Note: the PDK is modified. The flow below ran on ASAP7 with modified .lib files, in which the cells' delays, pin capacitances and power were randomly rescaled. The results are therefore not those of the original ASAP7. The other PDK files (.lef, .gds, wire RC) are unchanged.

<file path="src/rtl/ccc_lock_sequencer.sv">
// CCC/PLL power-up and relock sequencer: pulses PLL_ARST_N, filters LOCK, gates READY, bounds retries.
// Optional APB reconfiguration path enabled by defining CCC_APB_RECONFIG_EN.
module ccc_lock_sequencer #(
  parameter int unsigned RST_CYCLES   = 16,
  parameter int unsigned LOCK_TIMEOUT = 50000,
  parameter int unsigned LOCK_FILTER  = 1024,
  parameter int unsigned MAX_RETRY    = 3,
  parameter int unsigned CNT_W        = 8
) (
  input  logic             PCLK,
  input  logic             PRESET_N,
  input  logic             LOCK,
  input  logic             RESTART,
`ifdef CCC_APB_RECONFIG_EN
  input  logic             CFG_REQ,
  input  logic [5:0]       CFG_ADDR,
  input  logic [7:0]       CFG_WDATA,
  output logic             CFG_ACK,
  output logic             PSEL,
  output logic             PENABLE,
  output logic             PWRITE,
  output logic [5:0]       PADDR,
  output logic [7:0]       PWDATA,
`endif
  output logic             PLL_ARST_N,
  output logic             PLL_POWERDOWN_N,
  output logic             READY,
  output logic             FAIL,
  output logic [3:0]       RETRY_CNT,
  output logic [CNT_W-1:0] LOSS_CNT
);

  localparam int unsigned RstW = (RST_CYCLES > 1) ? $clog2(RST_CYCLES + 1) : 1;
  localparam int unsigned TmoW = (LOCK_TIMEOUT > 1) ? $clog2(LOCK_TIMEOUT + 1) : 1;
  localparam int unsigned FltW = (LOCK_FILTER > 1) ? $clog2(LOCK_FILTER + 1) : 1;

  localparam logic [RstW-1:0] RstLast = RstW'(RST_CYCLES - 1);
  localparam logic [TmoW-1:0] TmoLast = TmoW'(LOCK_TIMEOUT - 1);
  localparam logic [FltW-1:0] FltLast = FltW'(LOCK_FILTER - 1);

`ifdef CCC_APB_RECONFIG_EN
  typedef enum logic [2:0] {
    StOff, StPllRst, StWaitLock, StFilter, StRun, StFail, StApbSetup, StApbAccess
  } state_e;
`else
  typedef enum logic [2:0] {
    StOff, StPllRst, StWaitLock, StFilter, StRun, StFail
  } state_e;
`endif

  // Reset: asserted asynchronously, released two PCLK edges after PRESET_N rises.
  logic [1:0] rst_sync_q;
  logic       rst_n;

  always_ff @(posedge PCLK or negedge PRESET_N) begin
    if (!PRESET_N) begin
      rst_sync_q <= 2'b00;
    end else begin
      rst_sync_q <= {rst_sync_q[0], 1'b1};
    end
  end

  assign rst_n = rst_sync_q[1];

  logic lock_meta_q, lock_s;

  always_ff @(posedge PCLK or negedge rst_n) begin
    if (!rst_n) begin
      lock_meta_q <= 1'b0;
      lock_s      <= 1'b0;
    end else begin
      lock_meta_q <= LOCK;
      lock_s      <= lock_meta_q;
    end
  end

  state_e            state_q, state_d;
  logic [RstW-1:0]   rst_cnt_q, rst_cnt_d;
  logic [TmoW-1:0]   tmo_q, tmo_d;
  logic [FltW-1:0]   flt_q, flt_d;
  logic              arst_n_q, arst_n_d;
  logic              pdn_n_q, pdn_n_d;
  logic              ready_q, ready_d;
  logic              fail_q, fail_d;
  logic [3:0]        retry_q, retry_d;
  logic [3:0]        retry_inc;
  logic [CNT_W-1:0]  loss_q, loss_d;

`ifdef CCC_APB_RECONFIG_EN
  logic       pend_q, pend_d;
  logic [5:0] req_addr_q, req_addr_d;
  logic [7:0] req_wdata_q, req_wdata_d;
  logic       psel_q, psel_d;
  logic       penable_q, penable_d;
  logic       pwrite_q, pwrite_d;
  logic [5:0] paddr_q, paddr_d;
  logic [7:0] pwdata_q, pwdata_d;
  logic       ack_q, ack_d;
  logic       req_any;

  assign req_any = pend_q | CFG_REQ;
`endif

  always_comb begin
    state_d   = state_q;
    rst_cnt_d = rst_cnt_q;
    tmo_d     = tmo_q;
    flt_d     = flt_q;
    arst_n_d  = arst_n_q;
    pdn_n_d   = pdn_n_q;
    ready_d   = ready_q;
    fail_d    = fail_q;
    retry_d   = retry_q;
    loss_d    = loss_q;
    retry_inc = retry_q + 4'd1;
`ifdef CCC_APB_RECONFIG_EN
    pend_d      = pend_q;
    req_addr_d  = req_addr_q;
    req_wdata_d = req_wdata_q;
    psel_d      = psel_q;
    penable_d   = penable_q;
    pwrite_d    = pwrite_q;
    paddr_d     = paddr_q;
    pwdata_d    = pwdata_q;
    ack_d       = 1'b0;
    // A request seen outside RUN/FAIL is parked here until it can be served.
    if (CFG_REQ && !pend_q) begin
      pend_d      = 1'b1;
      req_addr_d  = CFG_ADDR;
      req_wdata_d = CFG_WDATA;
    end
`endif

    unique case (state_q)
      StOff: begin
        state_d   = StPllRst;
        pdn_n_d   = 1'b1;
        rst_cnt_d = '0;
      end
      StPllRst: begin
        arst_n_d = 1'b0;
        if (rst_cnt_q == RstLast) begin
          state_d  = StWaitLock;
          arst_n_d = 1'b1;
          tmo_d    = '0;
          flt_d    = '0;
        end else begin
          rst_cnt_d = rst_cnt_q + 1'b1;
        end
      end
      StWaitLock: begin
        if (lock_s) begin
          // The detecting cycle already counts as the first filtered cycle.
          if (LOCK_FILTER <= 1) begin
            state_d = StRun;
            ready_d = 1'b1;
          end else begin
            state_d = StFilter;
            flt_d   = FltW'(1);
          end
        end else if (tmo_q == TmoLast) begin
          retry_d = retry_inc;
          if (retry_inc == 4'(MAX_RETRY)) begin
            state_d  = StFail;
            arst_n_d = 1'b0;
            pdn_n_d  = 1'b0;
            ready_d  = 1'b0;
            fail_d   = 1'b1;
          end else begin
            state_d   = StPllRst;
            arst_n_d  = 1'b0;
            rst_cnt_d = '0;
          end
        end else begin
          tmo_d = tmo_q + 1'b1;
        end
      end
      StFilter: begin
        // Timeout timer is deliberately left untouched across filter excursions.
        if (!lock_s) begin
          state_d = StWaitLock;
          flt_d   = '0;
        end else if (flt_q == FltLast) begin
          state_d = StRun;
          ready_d = 1'b1;
        end else begin
          flt_d = flt_q + 1'b1;
        end
      end
      StRun: begin
        if (!lock_s) begin
          state_d   = StPllRst;
          ready_d   = 1'b0;
          arst_n_d  = 1'b0;
          rst_cnt_d = '0;
          retry_d   = '0;
          if (loss_q != '1) begin
            loss_d = loss_q + 1'b1;
          end
        end
`ifdef CCC_APB_RECONFIG_EN
        else if (req_any) begin
          state_d   = StApbSetup;
          ready_d   = 1'b0;
          pend_d    = 1'b0;
          psel_d    = 1'b1;
          pwrite_d  = 1'b1;
          penable_d = 1'b0;
          paddr_d   = pend_q ? req_addr_q : CFG_ADDR;
          pwdata_d  = pend_q ? req_wdata_q : CFG_WDATA;
        end
`endif
      end
      StFail: begin
`ifdef CCC_APB_RECONFIG_EN
        if (req_any) begin
          state_d   = StApbSetup;
          pend_d    = 1'b0;
          psel_d    = 1'b1;
          pwrite_d  = 1'b1;
          penable_d = 1'b0;
          paddr_d   = pend_q ? req_addr_q : CFG_ADDR;
          pwdata_d  = pend_q ? req_wdata_q : CFG_WDATA;
        end
`endif
      end
`ifdef CCC_APB_RECONFIG_EN
      StApbSetup: begin
        state_d   = StApbAccess;
        penable_d = 1'b1;
      end
      StApbAccess: begin
        state_d   = StPllRst;
        psel_d    = 1'b0;
        penable_d = 1'b0;
        pwrite_d  = 1'b0;
        ack_d     = 1'b1;
        retry_d   = '0;
        fail_d    = 1'b0;
        arst_n_d  = 1'b0;
        pdn_n_d   = 1'b1;
        rst_cnt_d = '0;
      end
`endif
      default: state_d = StOff;
    endcase

    // RESTART overrides every same-cycle transition; LOSS_CNT is kept.
    if (RESTART) begin
      state_d   = StPllRst;
      rst_cnt_d = '0;
      flt_d     = '0;
      arst_n_d  = 1'b0;
      pdn_n_d   = 1'b1;
      ready_d   = 1'b0;
      fail_d    = 1'b0;
      retry_d   = '0;
      loss_d    = loss_q;
`ifdef CCC_APB_RECONFIG_EN
      pend_d    = pend_q | CFG_REQ;
      psel_d    = 1'b0;
      penable_d = 1'b0;
      pwrite_d  = 1'b0;
      ack_d     = 1'b0;
`endif
    end
  end

  always_ff @(posedge PCLK or negedge rst_n) begin
    if (!rst_n) begin
      state_q   <= StOff;
      rst_cnt_q <= '0;
      tmo_q     <= '0;
      flt_q     <= '0;
      arst_n_q  <= 1'b0;
      pdn_n_q   <= 1'b0;
      ready_q   <= 1'b0;
      fail_q    <= 1'b0;
      retry_q   <= '0;
      loss_q    <= '0;
    end else begin
      state_q   <= state_d;
      rst_cnt_q <= rst_cnt_d;
      tmo_q     <= tmo_d;
      flt_q     <= flt_d;
      arst_n_q  <= arst_n_d;
      pdn_n_q   <= pdn_n_d;
      ready_q   <= ready_d;
      fail_q    <= fail_d;
      retry_q   <= retry_d;
      loss_q    <= loss_d;
    end
  end

`ifdef CCC_APB_RECONFIG_EN
  always_ff @(posedge PCLK or negedge rst_n) begin
    if (!rst_n) begin
      pend_q      <= 1'b0;
      req_addr_q  <= '0;
      req_wdata_q <= '0;
      psel_q      <= 1'b0;
      penable_q   <= 1'b0;
      pwrite_q    <= 1'b0;
      paddr_q     <= '0;
      pwdata_q    <= '0;
      ack_q       <= 1'b0;
    end else begin
      pend_q      <= pend_d;
      req_addr_q  <= req_addr_d;
      req_wdata_q <= req_wdata_d;
      psel_q      <= psel_d;
      penable_q   <= penable_d;
      pwrite_q    <= pwrite_d;
      paddr_q     <= paddr_d;
      pwdata_q    <= pwdata_d;
      ack_q       <= ack_d;
    end
  end

  assign CFG_ACK = ack_q;
  assign PSEL    = psel_q;
  assign PENABLE = penable_q;
  assign PWRITE  = pwrite_q;
  assign PADDR   = paddr_q;
  assign PWDATA  = pwdata_q;
`endif

  assign PLL_ARST_N      = arst_n_q;
  assign PLL_POWERDOWN_N = pdn_n_q;
  assign READY           = ready_q;
  assign FAIL            = fail_q;
  assign RETRY_CNT       = retry_q;
  assign LOSS_CNT        = loss_q;

endmodule
</file>
<file path="config.mk">
export PLATFORM = asap7
export DESIGN_NAME = ccc_lock_sequencer
export DESIGN_NICKNAME = d
export VERILOG_FILES = /design/src/rtl/ccc_lock_sequencer.sv
export SDC_FILE = /design/constraint.sdc
export NUM_CORES = 1
export LEC_CHECK = 0
export ABC_AREA = 1
export BUFFER_PORTS_ARGS = -buffer_cell BUFx2_ASAP7_75t_R
export CAP_MARGIN = 20
export CORE_MARGIN = 0.75
export CORE_UTILIZATION = 49
export CORNER = WC
export DETAILED_ROUTE_END_ITERATION = 6
export PLACE_DENSITY_LB_ADDON = 0.3
export SLEW_MARGIN = 20
export SYNTH_ARGS = -nofsm -noshare
export SYNTH_HDL_FRONTEND = slang
export SYNTH_SLANG_ARGS = --single-unit
export WC_NLDM_LIB_FILES = /design/modified/asap7sc7p5t_AO_RVT_SS_nldm_211120.lib /design/modified/asap7sc7p5t_INVBUF_RVT_SS_nldm_220122.lib /design/modified/asap7sc7p5t_OA_RVT_SS_nldm_211120.lib /design/modified/asap7sc7p5t_SIMPLE_RVT_SS_nldm_211120.lib /design/modified/asap7sc7p5t_SEQ_RVT_SS_nldm_220123.lib
</file>
<file path="constraint.sdc">
# times in ps, capacitances in fF
create_clock -name PCLK -period 700 [get_ports PCLK]
set_input_delay 140 -clock PCLK [delete_from_list [all_inputs] [get_ports PCLK]]
set_output_delay 140 -clock PCLK [all_outputs]
set_load 2 [all_outputs]
</file>
<file path="asap7_excerpts/config.mk">
# Some lines of asap7/config.mk
# The design's config.mk overrides what is set with ?=.
export DONT_USE_CELLS          = *x1p*_ASAP7* *xp*_ASAP7*
export DONT_USE_CELLS          += SDF* ICG*
export IO_PLACER_H             ?= M4
export IO_PLACER_V             ?= M5
export PLACE_DENSITY ?= 0.60
export MIN_ROUTING_LAYER       ?= M2
export MIN_CLK_ROUTING_LAYER   ?= M4
export MAX_ROUTING_LAYER       ?= M7
</file>
<file path="asap7_excerpts/tech.lef">
# Some lines of asap7/lef/asap7_tech_1x_201209.lef
LAYER M2
  TYPE ROUTING ;
  DIRECTION HORIZONTAL ;
  WIDTH 0.018 ;
  PITCH 0.045 0.036 ;
END M2
LAYER M3
  TYPE ROUTING ;
  DIRECTION VERTICAL ;
  PITCH 0.036 ;
  WIDTH 0.018 ;
END M3
LAYER M4
  TYPE ROUTING ;
  DIRECTION HORIZONTAL ;
  PITCH 0.048 ;
  WIDTH 0.024 ;
END M4
LAYER M5
  TYPE ROUTING ;
  DIRECTION VERTICAL ;
  PITCH 0.048 ;
  WIDTH 0.024 ;
END M5
LAYER M6
  TYPE ROUTING ;
  DIRECTION HORIZONTAL ;
  PITCH 0.064 ;
  WIDTH 0.032 ;
END M6
LAYER M7
  TYPE ROUTING ;
  DIRECTION VERTICAL ;
  PITCH 0.064 ;
  WIDTH 0.032 ;
  TYPE ROUTING ;
  DIRECTION VERTICAL ;
END M7
# Some lines of asap7/lef/asap7sc7p5t_28_R_1x_220121a.lef
SITE asap7sc7p5t
  CLASS CORE ;
  SIZE 0.054 BY 0.270 ;
END asap7sc7p5t
</file>
<file path="asap7_excerpts/setRC.tcl">
# Some lines of asap7/setRC.tcl
# kohm/um and fF/um, for estimates until the routed wires are extracted.
set_layer_rc -layer M2 -resistance 4.62311E-02 -capacitance 1.84542E-01
set_layer_rc -layer M3 -resistance 3.63251E-02 -capacitance 1.53955E-01
set_layer_rc -layer M4 -resistance 2.03083E-02 -capacitance 1.89434E-01
set_layer_rc -layer M5 -resistance 1.93005E-02 -capacitance 1.71593E-01
set_layer_rc -layer M6 -resistance 1.18619E-02 -capacitance 1.76146E-01
set_layer_rc -layer M7 -resistance 1.25311E-02 -capacitance 1.47030E-01
set_wire_rc -signal -resistance 3.23151E-02 -capacitance 1.73323E-01
set_wire_rc -clock -resistance 5.13971E-02 -capacitance 1.44549E-01
</file>
<file path="asap7_excerpts/modified/cells.lib">
/* modified .lib (not the original values) */
/* An excerpt, not the whole library; the values are the modified ones that the flow read. Cells:
   for some kinds of gate, the type with the most instances after synthesis of the first run. It
   also covers part of the worst setup path after layout of the first run. Delay tables are given
   for some arcs of that path, cut to the rows and columns near its slews and loads. Of an arc's
   conditions, only those that set its delay on the path are kept. The other tables are samples, cut
   to their first index points. Units and nominal conditions, the same in each file, are given once.
   Everything else is left out. */
/* /design/modified/asap7sc7p5t_AO_RVT_SS_nldm_211120.lib (modified) */
library (asap7sc7p5t_AO_RVT_SS_nldm_211120) {
  delay_model : table_lookup;
  capacitive_load_unit (1,ff);
  leakage_power_unit : "1pW";
  time_unit : "1ps";
  voltage_unit : "1V";
  nom_voltage : 0.63;
  lu_table_template (delay_template_7x7_x1) {
    variable_1 : input_net_transition;
    variable_2 : total_output_net_capacitance;
  }
  power_lut_template (power_template_7x7_x1) {
    variable_1 : input_transition_time;
    variable_2 : total_output_net_capacitance;
  }
  cell (AOI21x1_ASAP7_75t_R) {
    area : 0.11664;
    leakage_power () {
      value : 1121.44;
    }
    pin (Y) {
      direction : output;
      function : "(!A1 * !B) + (!A2 * !B)";
      timing () {
        related_pin : "B";
        timing_sense : negative_unate;
        timing_type : combinational;
        when : "(A1 * !A2)";
        cell_fall (delay_template_7x7_x1) {
          index_1 ("10, 20, 40");
          index_2 ("0.36, 0.72, 1.44, 2.88, 5.76, 11.52, 23.04");
          values ( \
            "10.1847, 11.767, 14.7425, 20.6223, 32.2358, 55.1719, 100.652", \
            "13.4583, 15.5012, 18.8835, 24.6508, 36.2427, 59.2572, 104.7", \
            "18.0125, 20.8905, 25.4241, 32.8782, 44.8543, 67.6332, 112.899" \
          );
        }
      }
      internal_power () {
        related_pin : "B";
        when : "(!A1 * !A2)";
        rise_power (power_template_7x7_x1) {
          index_1 ("5, 10");
          index_2 ("0.36, 0.72");
          values ( \
            "0.208678, 0.211233", \
            "0.205082, 0.206437" \
          );
        }
      }
    }
    pin (A1) {
      direction : input;
      capacitance : 1.24563;
      rise_capacitance : 1.23518;
      fall_capacitance : 1.24563;
    }
    pin (A2) {
      direction : input;
      capacitance : 1.07128;
      rise_capacitance : 1.07128;
      fall_capacitance : 1.06855;
    }
    pin (B) {
      direction : input;
      capacitance : 1.29028;
      rise_capacitance : 1.29028;
      fall_capacitance : 1.28773;
    }
  }
}
/* /design/modified/asap7sc7p5t_INVBUF_RVT_SS_nldm_220122.lib (modified) */
library (asap7sc7p5t_INVBUF_RVT_SS_nldm_211120) {
  lu_table_template (delay_template_7x7_x1) {
    variable_1 : input_net_transition;
    variable_2 : total_output_net_capacitance;
  }
  cell (BUFx12f_ASAP7_75t_R) {
    area : 0.26244;
    pin (Y) {
      direction : output;
      function : "A";
      timing () {
        related_pin : "A";
        timing_sense : positive_unate;
        timing_type : combinational;
        cell_fall (delay_template_7x7_x1) {
          index_1 ("40, 80, 160, 320");
          index_2 ("11.52, 23.04, 46.08");
          values ( \
            "71.4333, 82.0046, 100.584", \
            "89.8108, 100.895, 119.817", \
            "114.438, 126.212, 145.869", \
            "146.05, 159.098, 179.809" \
          );
        }
      }
    }
    pin (A) {
      direction : input;
      capacitance : 1.78415;
      rise_capacitance : 1.78415;
      fall_capacitance : 1.78335;
    }
  }
  cell (BUFx2_ASAP7_75t_R) {
    area : 0.0729;
    leakage_power () {
      value : 1225.84;
    }
    pin (Y) {
      direction : output;
      function : "A";
    }
    pin (A) {
      direction : input;
      capacitance : 0.41533;
      rise_capacitance : 0.41533;
      fall_capacitance : 0.415227;
    }
  }
  cell (INVx1_ASAP7_75t_R) {
    area : 0.04374;
    leakage_power () {
      value : 325.293;
    }
    pin (Y) {
      direction : output;
      function : "!A";
    }
    pin (A) {
      direction : input;
      capacitance : 0.596129;
      rise_capacitance : 0.596129;
      fall_capacitance : 0.595455;
    }
  }
  cell (INVx4_ASAP7_75t_R) {
    area : 0.08748;
    pin (Y) {
      direction : output;
      function : "!A";
      timing () {
        related_pin : "A";
        timing_sense : negative_unate;
        timing_type : combinational;
        cell_rise (delay_template_7x7_x1) {
          index_1 ("40, 80");
          index_2 ("2.88, 5.76, 11.52");
          values ( \
            "23.8259, 32.3125, 45.0357", \
            "31.4344, 43.3448, 61.0473" \
          );
        }
      }
    }
    pin (A) {
      direction : input;
      capacitance : 2.23607;
      rise_capacitance : 2.23607;
      fall_capacitance : 2.2341;
    }
  }
}
/* /design/modified/asap7sc7p5t_OA_RVT_SS_nldm_211120.lib (modified) */
library (asap7sc7p5t_OA_RVT_SS_nldm_211120) {
  lu_table_template (delay_template_7x7_x1) {
    variable_1 : input_net_transition;
    variable_2 : total_output_net_capacitance;
  }
  cell (OA21x2_ASAP7_75t_R) {
    area : 0.10206;
    leakage_power () {
      value : 2221.16;
    }
    pin (Y) {
      direction : output;
      function : "(A1 * B) + (A2 * B)";
      timing () {
        related_pin : "A1";
        timing_sense : positive_unate;
        timing_type : combinational;
        cell_rise (delay_template_7x7_x1) {
          index_1 ("5, 10, 20");
          index_2 ("1.44, 2.88");
          values ( \
            "55.563, 66.2391", \
            "58.3803, 69.071", \
            "64.7325, 75.3723" \
          );
        }
      }
    }
    pin (A1) {
      direction : input;
      capacitance : 0.630996;
      rise_capacitance : 0.625247;
      fall_capacitance : 0.630996;
    }
    pin (A2) {
      direction : input;
      capacitance : 0.667797;
      rise_capacitance : 0.667797;
      fall_capacitance : 0.666838;
    }
    pin (B) {
      direction : input;
      capacitance : 0.653878;
      rise_capacitance : 0.653878;
      fall_capacitance : 0.646423;
    }
  }
}
/* /design/modified/asap7sc7p5t_SIMPLE_RVT_SS_nldm_211120.lib (modified) */
library (asap7sc7p5t_SIMPLE_RVT_SS_nldm_211120) {
  lu_table_template (delay_template_7x7_x1) {
    variable_1 : input_net_transition;
    variable_2 : total_output_net_capacitance;
  }
  power_lut_template (power_template_7x7_x1) {
    variable_1 : input_transition_time;
    variable_2 : total_output_net_capacitance;
  }
  cell (AND2x2_ASAP7_75t_R) {
    area : 0.08748;
    leakage_power () {
      value : 1739.01;
    }
    pin (Y) {
      direction : output;
      function : "(A * B)";
      timing () {
        related_pin : "A";
        timing_sense : positive_unate;
        timing_type : combinational;
        cell_rise (delay_template_7x7_x1) {
          index_1 ("5, 10");
          index_2 ("1.44, 2.88, 5.76");
          values ( \
            "55.2466, 66.3242, 85.8351", \
            "58.0306, 69.1027, 88.6273" \
          );
        }
      }
    }
    pin (A) {
      direction : input;
      capacitance : 0.519095;
      rise_capacitance : 0.519095;
      fall_capacitance : 0.507099;
    }
    pin (B) {
      direction : input;
      capacitance : 0.56885;
      rise_capacitance : 0.56827;
      fall_capacitance : 0.56885;
    }
  }
  cell (NAND2x1_ASAP7_75t_R) {
    area : 0.08748;
    leakage_power () {
      value : 601.741;
    }
    pin (Y) {
      direction : output;
      function : "(!A) + (!B)";
    }
    pin (A) {
      direction : input;
      capacitance : 1.00814;
      rise_capacitance : 1.00814;
      fall_capacitance : 0.972738;
    }
    pin (B) {
      direction : input;
      capacitance : 1.00764;
      rise_capacitance : 1.00754;
      fall_capacitance : 1.00764;
    }
  }
  cell (NAND2x2_ASAP7_75t_R) {
    area : 0.1458;
    pin (Y) {
      direction : output;
      function : "(!A) + (!B)";
      timing () {
        related_pin : "A";
        timing_sense : negative_unate;
        timing_type : combinational;
        cell_rise (delay_template_7x7_x1) {
          index_1 ("80, 160");
          index_2 ("1.44, 2.88");
          values ( \
            "61.4649, 74.3823", \
            "83.6101, 101.206" \
          );
        }
      }
    }
    pin (A) {
      direction : input;
      capacitance : 1.95243;
      rise_capacitance : 1.95243;
      fall_capacitance : 1.88606;
    }
    pin (B) {
      direction : input;
      capacitance : 2.08294;
      rise_capacitance : 2.08294;
      fall_capacitance : 2.08042;
    }
  }
  cell (NOR2x1_ASAP7_75t_R) {
    area : 0.08748;
    leakage_power () {
      value : 703.316;
    }
    pin (Y) {
      direction : output;
      function : "(!A * !B)";
      timing () {
        related_pin : "B";
        timing_sense : negative_unate;
        timing_type : combinational;
        cell_rise (delay_template_7x7_x1) {
          index_1 ("20, 40, 80, 160");
          index_2 ("0.72, 1.44");
          values ( \
            "20.9725, 26.9838", \
            "26.0264, 34.1146", \
            "32.2787, 42.9166", \
            "39.2405, 53.7521" \
          );
        }
      }
      internal_power () {
        related_pin : "B";
        rise_power (power_template_7x7_x1) {
          index_1 ("5, 10");
          index_2 ("0.72, 1.44");
          values ( \
            "0.239944, 0.243436", \
            "0.233511, 0.2377" \
          );
        }
      }
    }
    pin (A) {
      direction : input;
      capacitance : 0.940205;
      rise_capacitance : 0.913092;
      fall_capacitance : 0.940205;
    }
    pin (B) {
      direction : input;
      capacitance : 0.955654;
      rise_capacitance : 0.955654;
      fall_capacitance : 0.953931;
    }
  }
  cell (OR4x1_ASAP7_75t_R) {
    area : 0.10206;
    leakage_power () {
      value : 547.464;
    }
    pin (Y) {
      direction : output;
      function : "(A) + (B) + (C) + (D)";
      timing () {
        related_pin : "A";
        timing_sense : positive_unate;
        timing_type : combinational;
        cell_rise (delay_template_7x7_x1) {
          index_1 ("5, 10");
          index_2 ("0.72, 1.44, 2.88");
          values ( \
            "34.9931, 43.8512, 60.8214", \
            "38.3948, 47.2546, 64.3173" \
          );
        }
      }
    }
    pin (A) {
      direction : input;
      capacitance : 0.631546;
      rise_capacitance : 0.631546;
      fall_capacitance : 0.628334;
    }
    pin (B) {
      direction : input;
      capacitance : 0.581263;
      rise_capacitance : 0.573968;
      fall_capacitance : 0.581263;
    }
    pin (C) {
      direction : input;
      capacitance : 0.576672;
      rise_capacitance : 0.56766;
      fall_capacitance : 0.576672;
    }
    pin (D) {
      direction : input;
      capacitance : 0.598438;
      rise_capacitance : 0.587432;
      fall_capacitance : 0.598438;
    }
  }
  cell (TIEHIx1_ASAP7_75t_R) {
    area : 0.04374;
    leakage_power () {
      value : 0.891531;
    }
    pin (H) {
      direction : output;
      function : "1";
    }
  }
  cell (XOR2x2_ASAP7_75t_R) {
    area : 0.16038;
    leakage_power () {
      value : 1316.61;
    }
    pin (Y) {
      direction : output;
      function : "(A * !B) + (!A * B)";
      timing () {
        related_pin : "A";
        timing_sense : positive_unate;
        timing_type : combinational;
        when : "!B";
        cell_rise (delay_template_7x7_x1) {
          index_1 ("5, 10, 20");
          index_2 ("1.44, 2.88, 5.76");
          values ( \
            "33.6925, 39.92, 50.65", \
            "35.1781, 41.3923, 52.1147", \
            "37.7373, 43.9513, 54.6565" \
          );
        }
      }
    }
    pin (A) {
      direction : input;
      capacitance : 0.771002;
      rise_capacitance : 0.712991;
      fall_capacitance : 0.771002;
    }
    pin (B) {
      direction : input;
      capacitance : 0.820052;
      rise_capacitance : 0.820052;
      fall_capacitance : 0.812768;
    }
  }
}
/* /design/modified/asap7sc7p5t_SEQ_RVT_SS_nldm_220123.lib (modified) */
library (asap7sc7p5t_SEQ_RVT_SS_nldm_220123) {
  lu_table_template (delay_template_7x7) {
    variable_1 : input_net_transition;
    variable_2 : total_output_net_capacitance;
  }
  power_lut_template (passive_power_template_7x1) {
    variable_1 : input_transition_time;
  }
  cell (DFFASRHQNx1_ASAP7_75t_R) {
    area : 0.37908;
    leakage_power () {
      value : 1882.06;
    }
    pin (QN) {
      direction : output;
      function : "IQN";
      timing () {
        related_pin : "CLK";
        timing_sense : non_unate;
        timing_type : rising_edge;
        cell_fall (delay_template_7x7) {
          index_1 ("80, 160");
          index_2 ("1.44, 2.88, 5.76, 11.52");
          values ( \
            "142.614, 160.524, 186.42, 227.649", \
            "162.352, 180.256, 206.155, 247.41" \
          );
        }
      }
    }
    pin (CLK) {
      direction : input;
      capacitance : 0.425302;
      rise_capacitance : 0.425302;
      fall_capacitance : 0.424728;
      internal_power () {
        when : "(!D * !RESETN * !SETN * !QN)";
        rise_power (passive_power_template_7x1) {
          index_1 ("5, 10");
          values ( \
            "0.316279, 0.313937" \
          );
        }
      }
    }
    pin (D) {
      direction : input;
      capacitance : 0.517255;
      rise_capacitance : 0.517255;
      fall_capacitance : 0.511259;
    }
    pin (RESETN) {
      direction : input;
      capacitance : 0.689944;
      rise_capacitance : 0.689944;
      fall_capacitance : 0.687045;
    }
    pin (SETN) {
      direction : input;
      capacitance : 1.00588;
      rise_capacitance : 1.00588;
      fall_capacitance : 1.00538;
    }
    ff (IQN,IQNN) {
      clear : "!SETN";
      clocked_on : "CLK";
      next_state : "!D";
      preset : "!RESETN";
    }
  }
}
</file>
# results with the modified .lib
# --- Yosys cells after proc, flatten, opt, wreduce, memory -nomap -nowiden ---
# Index checks and enable logic that the tools add are counted.
op_classes:
  add_sub_neg: 5
  n_eq_ne: 28
  n_mux: 51
  bitwise_logic: 2
  reduce_logical: 21
op_table:
  columns: ["cell", "n"]
  rows:
  - ["$mux W11", 5]
  - ["$mux W16", 3]
  - ["$pmux W11 S3", 1]
  - ["$pmux W16 S2", 1]
  - ["$mux W5", 6]
  - ["$ne A3 B3 Y1 const B", 10]
  - ["$reduce_and A4 Y1", 7]
  - ["$mux W3", 8]
  - ["$pmux W5 S4", 1]
  - ["$pmux W3 S6", 1]
  - ["$mux W1", 17]
  - ["$add A16 B1 Y16 const B", 1]
  - ["$eq A16 B16 Y1 const B", 1]
  - ["$mux W4", 4]
  - ["$ne A4 B4 Y1 const B", 3]
  - ["$reduce_bool A4 Y1", 3]
  - ["$add A11 B1 Y11 const B", 1]
  - ["$eq A11 B10 Y1 const B", 1]
  - ["$ne A2 B2 Y1 const B", 5]
  - ["$add A8 B1 Y8 const B", 1]
  - ["$ne A8 B8 Y1 const B", 1]
  - ["$pmux W4 S2", 1]
  - ["$reduce_bool A2 Y1", 4]
  - ["$reduce_and A7 Y1", 1]
  - ["other kinds (15)", 20]
totals:
  ff_bits: 55
  elab_cells: 120

# --- Logic depth before layout (Yosys ltp) ---
# Gate-level depths: netlist of the first run.
depth:
  depth_word: 7
  mapped_depth: 14
  mapped_depth_nobuf: 12

# --- Least setup slack after synthesis of the first run ---
# Ideal clock, no wire load.
synth_path:
  path_type: "reg-to-reg"
  startpoint: "register state_q[2]"
  endpoint: "register tmo_q[3]"
  setup_ps: 43.9
  arrival_ps: 666.9
  required_time_ps: 656.1
  path_slack_ps: -10.8
  stages_incl_launch_ff: 14
  synth_period_minus_slack_ps: 710.8
  cell_sequence: "DFFASRHQNx1 > BUFx12f > NAND2x2 > NOR2x2 > INVx4 > NOR2x2 > NOR2x1 > NOR2x1 > INVx2 > AOI21x1 > BUFx12f > NOR2x2 > AOI21x1 > INVx2"
synth_via:
  elab_chain_len: 3
synth_lines:
  columns: ["item", "line_no", "rtl"]
  rows:
  - ["start: declaration", "77", "state_e state_q, state_d;"]
  - ["start signal: assignment", "271", "state_q <= StOff;"]
  - ["start signal: assignment", "282", "state_q <= state_d;"]
  - ["$eq A3 B2 Y1 / $eq A3 B1 Y1 (equally long branches)", "134", "unique case (state_q)"]
  - ["$ne A2 B2 Y1 (no source line) / $reduce_bool A2 Y1 (equally long branches)", null, null]
  - ["$reduce_and A4 Y1 (no source line)", null, null]
  - ["end signal: assignment", "284", "tmo_q <= tmo_d;"]
  - ["end: declaration", "79", "logic [TmoW-1:0] tmo_q, tmo_d;"]
# Parallel ways exist; a longest one is shown, timed or not.
# A chain may end at the register's enable or synchronous reset.

# --- Worst setup path after layout of the first run ---
layout_path:
  startpoint: "register state_q[2]"
  endpoint: "register tmo_q[7]"
# Same word-level chain as after synthesis.

# --- Use of the excerpt's cells after synthesis of the first run ---
synth_cell_usage:
  columns: ["lib_cell", "n", "area_um2"]
  rows:
  - ["INVx1", 101, 4.418]
  - ["NOR2x1", 82, 7.173]
  - ["DFFASRHQNx1", 55, 20.849]
  - ["AOI21x1", 43, 5.016]
  - ["NAND2x1", 31, 2.712]
  - ["XOR2x2", 18, 2.887]
  - ["BUFx2", 14, 1.021]
  - ["AND2x2", 12, 1.050]
  - ["OA21x2", 5, 0.510]
  - ["BUFx12f", 3, 0.787]
  - ["OR4x1", 2, 0.204]
  - ["INVx4", 2, 0.175]
  - ["NAND2x2", 1, 0.146]
  - ["TIEHIx1", 1, 0.044]
  - ["types not in the excerpt (19)", 107, 13.151]
  - ["total", 477, 60.142]

# --- Worst setup path after layout of the first run, arc by arc ---
# Loads are pin plus wire capacitance. Wire resistance can move a delay away from a plain table lookup.
layout_path_start:
  path_type: "reg-to-reg"
  launch_clock_arrival_ps: 165.8
layout_path_arcs:
  columns: ["lib_cell", "pins", "edges", "wire_delay_in_ps", "input_slew_ps", "fanout", "output_load_fF", "cell_delay_ps", "out_arrival_ps"]
  rows:
  - ["DFFASRHQNx1", "CLK->QN", "rise->fall", 0.0, 87.5, 4, 5.44, 185.2, 350.9]
  - ["NAND2x2", "A->Y", "fall->rise", 0.4, 108.9, 2, 2.82, 83.3, 434.7]
  - ["NOR2x2", "B->Y", "rise->fall", 0.3, 90.6, 2, 2.78, 46.4, 481.4]
  - ["INVx4", "A->Y", "fall->rise", 0.2, 68.2, 2, 2.99, 29.6, 511.1]
  - ["NOR2x2", "B->Y", "rise->fall", 0.2, 35.7, 2, 1.62, 25.7, 537.0]
  - ["NOR2x1", "B->Y", "fall->rise", 0.2, 43.8, 1, 1.07, 30.6, 567.8]
  - ["NOR2x1", "B->Y", "rise->fall", 0.1, 38.3, 1, 1.27, 30.5, 598.4]
  - ["INVx2", "A->Y", "fall->rise", 0.1, 42.9, 2, 2.08, 28.1, 626.5]
  - ["AOI21x1", "B->Y", "rise->fall", 0.3, 33.2, 6, 7.50, 48.6, 675.4]
  - ["BUFx12f", "A->Y", "fall->fall", 0.5, 98.9, 16, 16.81, 99.4, 775.3]
  - ["NOR2x2", "B->Y", "fall->rise", 2.3, 50.0, 1, 1.34, 27.3, 804.8]
  - ["AOI21x1", "B->Y", "rise->fall", 0.1, 34.2, 1, 1.23, 22.3, 827.2]
  - ["INVx2", "A->Y", "fall->rise", 0.1, 32.4, 1, 0.56, 16.8, 844.1]
layout_path_end:
  arrival_ps: 844.1
  required_time_ps: 838.9
  path_slack_ps: -5.2

# results with the modified .lib
==> results of run 1 <==
metal layers:
layer | up-vias | track usage [%]
M1 | 1607 | -
M5 | 0 | 1.84
M2 | 2170 | 17.6
M6 | 0 | 0
M4 | 19 | 1.48
M7 | - | 0
M3 | 139 | 16.3
state kept, by name, indices dropped and copies added (netlist names), 2 cells and up:
name / count
tmo_q: 16
flt_q: 11
LOSS_CNT: 8
rst_cnt_q: 5
RETRY_CNT: 4
state_q: 3
rst_sync_q: 2
repair_timing:
action                                 4_1_cts  5_1_grt
hold buffers                                 3        0
pin swaps                                    3        2
setup buffers                                0        5
endpoints found under the hold margin        3        0
gates resized for setup                      3        6
cloned                                       0        1
setup endpoints to repair                   20       30
worst max-delay path, stage by stage (launching register included):
cell and delay (ps):
DFFASRHQNx1 185, NAND2x2 83, NOR2x2 46, INVx4 30, NOR2x2 26, NOR2x1 31, NOR2x1 30, INVx2 28
AOI21x1 49, BUFx12f 99, NOR2x2 27, AOI21x1 22, INVx2 17
worst max-delay path by stage:
stage / start / to / slack [ps] / cells past startpoint
floorplan: state_q[2] / tmo_q[3] / -8 / 13
global placement: state_q[0] / tmo_q[3] / 11 / 12
detailed placement: state_q[0] / tmo_q[3] / -7 / 12
CTS: state_q[0] / tmo_q[3] / -7 / 12
global route: state_q[2] / tmo_q[7] / -28 / 12
finish: state_q[2] / tmo_q[7] / -5 / 12
placed cells by master (no fill, tap or decap), types with 6 or more instances in the layout:
cell / synthesis / routed
INVx1: 101 / 98
NOR2x1: 82 / 80
TIEHIx1: 1 / 56
DFFASRHQNx1: 55 / 55
AOI21x1: 43 / 43
BUFx3: 5 / 43
NAND2x1: 31 / 31
AO21x1: 28 / 28
BUFx2: 14 / 22
XOR2x2: 18 / 18
NOR2x2: 11 / 13
NOR3x1: 13 / 13
AND2x2: 12 / 12
INVx2: 9 / 11
AOI22x1: 8 / 8
NAND3x1: 6 / 6
BUFx4: 0 / 6
where the power goes:
| part | leakage [uW] | switching (uW) | internal (uW) |
|---|---|---|---|
| logic | 0.370 | 88.0 | 72.4 |
| registers | 0.0513 | 11.2 | 91.5 |
| clock network | 0.00790 | 24.2 | 14.8 |
| total | 0.429 | 123 | 179 |
metrics by stage:
stage / power [uW] / setup TNS [ps] / cell area (sq um)
final: 302 / -8.13 / 69.8
after global routing: 314 / -374 / 69.8
after CTS: 295 / -30.6 / 69.1
after detailed placement: 252 / -26.7 / 67.8
after global placement: 251 / 0 / 67.8
after floorplan: 229 / -50.5 / 62.5
layout make-up:
cell class	instances	area [sq um]	share of cell area, %
clock buffers	6	0.612	0.877
clock inverters	2	0.190	0.271
inverters	112	5.18	7.41
multi-input cells	284	31.6	45.2
flip-flops and latches	55	20.8	29.9
well taps	80	2.33	3.34
tie cells	56	2.45	3.51
repair buffers	72	6.62	9.48
cells by family (layout without fill, tap and decap cells):
group	count (synthesis)	in the layout	share of synthesized area, %
compound gates	100	100	19.8
xor+xnor	19	19	5.07
other cells	1	56	0.0727
buf+inv	137	192	12.9
simple gates	165	165	27.5
flops	55	55	34.7
==> results.cfg, run 1 <==
[run_status]
status = finished, violations left
violations = setup timing

[route]
wl_m2_um = 377
viasPerCell = 5.90
wl_per_cell_um = 1.45
first_pass_iters = 2
wl_m3_um = 507
wl_um = 970
wl_m4_um = 64
vias = 3935
top_layer = M5
postRouteAntennaNets = 0
drt_iter0_drc = 30
drc = 0

[setup_path]
r2r_start = state_q[2]
cp.arrival_ps = 844
startpoint_type = register
r2r_cells = 12
cp-end-kind = register
required_ps = 839
worstSetupPathType = reg2reg
crit_fanout = 16
r2r-end = tmo_q[7]
reg2reg_slack_ps = -5

[hold_path]
hold_depth = 2
hold_path_end = lock_meta_q
worstHoldPathType = in2reg
hp-start = LOCK

[sta]
fin_ws_ps = -5.20
worst_pin_slew_ps = 237
skew_ps = 13.7
finalSetupViolCount = 5
slew_headroom_pct = 26.0
fin_hold_ws_ps = 17.8
period_needed_ps = 705
fmax_ghz = 1.42
hold_violations = 0
drv_slew = 0
rsz0062_at_grt = true
period_share_pct = 101

[floorplan]
rows = 40
initial_utilization_pct = 50.3
fp.dieArea_sq_um = 158
dieHeight_um = 12.6
ios = 20
core_area_sq_um = 120
die_w_um = 12.6

[cells_and_area]
final_util_pct = 58.4
fin_cells = 667
layout-area-overhead-vs-synth_pct = 16.1
drive_above_1_share_pct = 26.1
diodes = 0
fillerInstances = 650
fin_nets = 590

[clock_network]
cts_sinks = 55
tritoncts = done
root_buffer = BUFx4
cts_buffers = 5
clockBufferDepth = 2
htree_levels = 2
clk_pin_slew_worst_paths_ps = 87
clk_latency_ps = 166

[grt]
grt_pass1_vias = 3731
grt_max_degree = 42
gr-total-overflow = 0
track_usage_pct = 7.66
grt_pass1_wl_mm = 1.65

[job]
drv_cap = 0

[placement]
port_buffers = 19
gp_congestion = 0.571
dp_cells = 650
hpwl_um = 752
pre_cts_ws_ps = -6.71

[logic_synthesis]
yosys-top-cells-area = DFFASRHQNx1 (35%), NOR2x1 (12%), AOI21x1 (8.3%), INVx1 (7.3%), XOR2x2 (4.8%)
ys_seq_area_share_pct = 34.7
ys_ff_latch = 55
yosys.area.top_type = DFFASRHQNx1
netlist_instances = 477
syn_area_sq_um = 60.1
avgSynthCellArea_sq_um = 0.126
yosysMostFrequentCell = INVx1
ys.flop_type = DFFASRHQNx1
synth_cell_types = 33
yosys.area.top_type_share_pct = 34.7
async_reset_ff_share_pct = 100
ys_warn_count = 1
synth_common_cells = INVx1 (101), NOR2x1 (82), DFFASRHQNx1 (55), AOI21x1 (43), NAND2x1 (31)

[pwr]
p_leak_uw = 0.429
power_density_mw_per_mm2 = 4330
ir_worst_vdd_v = 0.00265
No activity file was read; power rests on OpenSTA's default activity.
==> run 2: changes to the inputs <==
--- a/config.mk
+++ b/config.mk
@@ -8,8 +8,10 @@
 export ABC_AREA = 1
 export BUFFER_PORTS_ARGS = -buffer_cell BUFx2_ASAP7_75t_R
 export CAP_MARGIN = 20
+export CELL_PAD_IN_SITES_DETAIL_PLACEMENT = 0
+export CELL_PAD_IN_SITES_GLOBAL_PLACEMENT = 1
 export CORE_MARGIN = 0.75
-export CORE_UTILIZATION = 49
+export CORE_UTILIZATION = 45
 export CORNER = WC
 export DETAILED_ROUTE_END_ITERATION = 6
 export PLACE_DENSITY_LB_ADDON = 0.3
# results with the modified .lib
==> run 2 against run 1 <==
The run now ends clean. Sequential share of layout area down 0.45 points. Power up 0.27%. Critical path depth up 1. Cell count up 1.0%. Clock power down 6.4%. Combinational power up 2%. Clock-buffer cell count down 1. Critical endpoint unchanged. Largest power group unchanged.
==> results.cfg, run 2 (same netlist as run 1, synthesis figures left out) <==
[sta]
finalSetupViolCount = 0
slew_headroom_pct = 43.0
skew_ps = 13.7
drv_slew = 0
period_needed_ps = 689
fmax_ghz = 1.45
hold_violations = 0
period_share_pct = 98.4
worst_pin_slew_ps = 182
rsz0062_at_grt = true
fin_ws_ps = 11.2

[setup_path]
r2r_cells = 13
worst_path_max_delay_cell = DFFASRHQNx1
critPathBufInv = 5
cp.arrival_ps = 833
cpPeakStageDelay_ps = 151
critPathMostFrequentCell = NOR2x2
cp-startpoint = state_q[0]
crit_path_cell_trace = BUFx6f -> NAND2x2 -> NOR2x2 -> INVx4 -> NOR2x2 -> NOR2x1 -> NOR2x1 -> INVx2 -> AOI21x1 -> BUFx12f -> NOR2x2 -> AOI21x1 -> INVx2
cp-end-kind = register
startpoint_type = register
crit_fanout = 16
r2r-end = tmo_q[7]
reg2reg_slack_ps = 11
worstSetupPathType = reg2reg
cp_top_family = buffers and inverters
r2r_start = state_q[0]
required_ps = 844

[grt]
grt_pass1_vias = 3714
gr-total-overflow = 0
grt_pass1_wl_mm = 1.63
track_usage_pct = 7.53
grt_max_degree = 43

[cells_and_area]
final_common_cell = INVx1
top_register = tmo_q
largest_register_ff_count = 16
layout-area-overhead-vs-synth_pct = 17.9
drive_above_1_share_pct = 26.4
fin_nets = 593
final_cell_mix = INVx1 (97), NOR2x1 (82), TIEHIx1 (56), DFFASRHQNx1 (55), AOI21x1 (43)
stdcell_area_sq_um = 70.9
fillerInstances = 758
diodes = 0

[placement]
hpwl_um = 740
gp_congestion = 0.566
placed_cell_area_sq_um = 67.6
port_buffers = 19
pre_cts_ws_ps = -9.89

[clock_network]
root_buffer = BUFx4
cts_buffers = 5
htree_levels = 2
cts_sinks = 55
clk_latency_ps = 170
tritoncts = done
clockBufferDepth = 2
clk_pin_slew_worst_paths_ps = 84

[floorplan]
ios = 20
initial_utilization_pct = 46.1
fp.dieArea_sq_um = 171
rows = 42
dieHeight_um = 13.1
die_w_um = 13.1
core_area_sq_um = 130

[route]
drc = 0
vias = 3838
wl_per_cell_um = 1.41
wl_m3_um = 500
wl_m2_um = 388
first_pass_iters = 3
postRouteAntennaNets = 0
drt_iter0_drc = 56
wl_m4_um = 41
viasPerCell = 5.69
wl_um = 952

[hold_path]
hold_path_end = lock_meta_q
worstHoldPathType = in2reg
hold_depth = 2
hp-start = LOCK

[pwr]
power_density_mw_per_mm2 = 4280
p_leak_uw = 0.446
ir_worst_vdd_v = 0.00170

[run_status]
status = finished, final reports clean

[job]
drv_cap = 0
-- run 2: changes by cell type in the layout (fill, tap and decap cells not counted) --
cell / previous run / this run
BUFx3: 43 / 38
BUFx6f: 5 / 10
BUFx12f: 2 / 4
INVx2: 11 / 13
NOR2x1: 80 / 82
NOR2x2: 13 / 11
BUFx12: 0 / 1
BUFx4: 6 / 5
INVx1: 98 / 97
INVx3: 1 / 2
INVx4: 3 / 2
NAND2x1: 31 / 30
NAND2x2: 1 / 2
-- run 2: stage by stage --
step                      std cells  power, uW  setup TNS [ps]  hold slack [ps]  util, %
after floorplan                 532        229           -50.5             87.8        -
after global placement          650        250               0             88.4     51.8
after global routing            674        316            -168             3.63     54.3
final                           674        303               0             20.0     54.3
after CTS                       666        299               0             12.7     53.2
after detailed placement        650        251           -48.3             89.8     51.8
-- run 2: where the power goes --
group / internal (uW) / switching, uW
logic: 76.3 / 88.7
clock network: 13.0 / 23.5
registers: 91.4 / 9.79
total: 181 / 122
-- run 2: timing repair --
| action | in CTS | in global routing |
|---|---|---|
| gates resized for setup | 5 | 7 |
| hold buffers | 3 | 0 |
| endpoints found under the hold margin | 3 | 0 |
| setup buffers | 4 | 6 |
| gates cloned | 1 | 0 |
| endpoints found under the setup margin | 9 | 21 |
-- run 2: cell type report --
cell class              count  area, sq um  area share [%]
well taps                  84         2.45            3.46
inverters                 112         5.19            7.32
clock buffers               5        0.510           0.720
tie cells                  56         2.45            3.46
clock inverters             3        0.233           0.329
multi-input cells         284         31.5            44.5
flip-flops and latches     55         20.8            29.4
repair buffers             75         7.67            10.8
-- run 2: worst reg2reg max path, delay by kind of cell (launching register included) --
kind            cells  stage delay [ps]
buf+inv             5              241
simple gates        6              208
compound gates      2               63
flops               1              151
-- run 2: per-layer routing --
metal / global-route usage (%) / part of all wire, % / up-vias
M1: - / - / 1613
M2: 16.5 / 41 / 2096
M3: 16.1 / 53 / 109
M4: 1.87 / 4.3 / 20
M5: 2.14 / 2.3 / 0
M6: 0 / 0 / 0
M7: 0 / 0 / -
-- run 2: how the worst max path moves through the flow --
| stage | end | slack [ps] | cells past startpoint |
|---|---|---|---|
| finish | tmo_q[7] | 11 | 13 |
| global route | tmo_q[7] | -19 | 13 |
| CTS | tmo_q[7] | 5 | 13 |
| detailed placement | tmo_q[2] | -10 | 13 |
| global placement | tmo_q[5] | 5 | 13 |
| floorplan | tmo_q[3] | -8 | 13 |
==> run 3: changes to the inputs <==
--- a/config.mk
+++ b/config.mk
@@ -15,6 +15,7 @@
 export CORNER = WC
 export DETAILED_ROUTE_END_ITERATION = 6
 export PLACE_DENSITY_LB_ADDON = 0.3
+export SETUP_SLACK_MARGIN = 50.0
 export SLEW_MARGIN = 20
 export SYNTH_ARGS = -nofsm -noshare
 export SYNTH_HDL_FRONTEND = slang
# results with the modified .lib
==> run 3 against run 2 <==
Non-clock buffer count up 15. Power increased by 4.9%. Register-to-register slack got worse by 4 ps. Die area did not move. Core utilization grew 1.6 points. Critical path type unchanged. Global-route usage rose by 0.24 points. Sequential share of layout area is 0.82 points lower. Highest routed layer unchanged. Fmax is 0.54% lower.
==> results.cfg, run 3 (same netlist as run 1, synthesis figures left out) <==
[route]
viasPerCell = 5.80
first_pass_iters = 2
drt_iter0_drc = 42
postRouteAntennaNets = 0
vias = 3994
wl_mm = 1.00
drc = 0
wl_per_cell_um = 1.45

[placement]
dp_cells = 650
placed_cell_area_sq_um = 67.6
port_buffers = 19
gp_congestion = 0.509
hpwl_um = 750

[clock_network]
tritoncts = done
cts_buffers = 5
clk_pin_slew_worst_paths_ps = 90
cts_sinks = 55
clk_latency_ps = 172
htree_levels = 2
clockBufferDepth = 2
root_buffer = BUFx4

[floorplan]
initial_utilization_pct = 46.1
die_w_um = 13.1
fp.dieArea_sq_um = 171
dieHeight_um = 13.1
ios = 20
core_area_sq_um = 130
rows = 42

[sta]
period_needed_ps = 693
skew_ps = 14.5
finalSetupViolCount = 0
worst_pin_slew_ps = 169
drv_slew = 0
slew_headroom_pct = 47.3
period_share_pct = 98.9
rsz0062_at_grt = true
hold_violations = 0
fmax_ghz = 1.44

[cells_and_area]
top_register = tmo_q
layout-area-overhead-vs-synth_pct = 21.3
fin_cells = 689
drive_above_1_share_pct = 29.6
fin_nets = 608
final_common_cell = INVx1
final_cell_mix = INVx1 (97), NOR2x1 (78), TIEHIx1 (56), DFFASRHQNx1 (55), BUFx3 (52)
diodes = 0
stdcell_area_sq_um = 72.9
final_util_pct = 55.9
largest_register_ff_count = 16

[setup_path]
cpPeakStageDelay_ps = 182
worstSetupPathType = reg2reg
critPathMostFrequentCell = NOR2x2
startpoint_type = register
crit_path_cell_trace = NAND2x2 -> NOR2x2 -> INVx4 -> NOR2x2 -> NOR2x1 -> NOR2x1 -> INVx2 -> AOI21x1 -> BUFx12f -> NOR2x2 -> AOI21x1 -> INVx2
cp_top_family = simple AND/OR/NAND/NOR gates
crit_fanout = 6
cp.arrival_ps = 831
critPathBufInv = 4
worst_path_max_delay_cell = DFFASRHQNx1
required_ps = 839
cp-end-kind = register

[job]
drv_cap = 0

[grt]
grt_max_degree = 41
track_usage_pct = 7.77
grt_pass1_vias = 3774
grt_pass1_wl_mm = 1.69
gr-total-overflow = 0

[pwr]
power_density_mw_per_mm2 = 4360
power_uw = 318
p_leak_uw = 0.472
ir_worst_vdd_v = 0.00153

[hold_path]
worstHoldPathType = in2reg

[run_status]
status = finished, final reports clean
run 3: changes by cell type in the layout (fill, tap and decap cells not counted), sizes merged:
cell,delta
CKINVDC,+1
BUF,+16
INV,-2
run 3: final cells by class:
type                       instances  area, sq um
tie                               56         2.45
sequential                        55         20.8
clock buffer                       6        0.656
clock inverter                     2        0.423
tap                               84         2.45
timing repair buffer              90         8.86
inverter                         112         5.21
multi-input combinational        284         32.0
fill                             716         57.5
run 3: per-layer routing:
metal	vias to the layer above	wire (um)	GRT usage [%]
M1	1642	-	-
M4	18	63	1.92
M3	133	520	16.6
M2	2201	399	17.5
M6	0	0	0
M5	0	17	1.69
M7	-	0	0
run 3: worst register-to-register path: stages, from the launching register on:
cell	delay (ps)
DFFASRHQNx1	182
NAND2x2	81
NOR2x2	49
INVx4	26
NOR2x2	24
NOR2x1	32
NOR2x1	34
INVx2	26
AOI21x1	47
BUFx12f	95
NOR2x2	26
AOI21x1	21
INVx2	17
run 3: final timing paths:
| path | start | to | slack, ps | cells after the start |
|---|---|---|---|---|
| setup / recovery | state_q[0] | tmo_q[5] | 7 | 12 |
| hold / removal | LOCK | lock_meta_q | 12 | 2 |
| setup reg to reg | state_q[0] | tmo_q[5] | 7 | 12 |
| hold reg to reg | rst_sync_q[0] | rst_sync_q[1] | 88 | 1 |
| max in group asynchronous | rst_sync_q[1] | tmo_q[5] | 346 | 3 |
| min in group asynchronous | PRESET_N | rst_sync_q[0] | 27 | 3 |
run 3: per-stage QoR:
step / worst slack [ps] / TNS (ps) / hold slack [ps]
4_1_cts: 14.2 / 0 / 7.37
5_1_grt: -12.2 / -123 / 1.24
6_report: 7.46 / 0 / 12.3
3_3_place_gp: 19.9 / 0 / 89.9
2_1_floorplan: -8.07 / -50.5 / 87.8
3_5_place_dp: 23.7 / 0 / 91.9
run 3: repair_timing:
action,in CTS,in global routing
endpoints found under the hold margin,3,0
hold buffers,3,0
cloned,1,1
setup buffers,10,14
resized for setup,17,6
pin swaps,9,8
endpoints found under the setup margin,41,45
run 3: power by group:
| group | switching [uW] | internal, uW |
|---|---|---|
| combinational | 94.2 | 82.2 |
| clock | 24.9 | 16.3 |
| sequential | 8.68 | 91.5 |
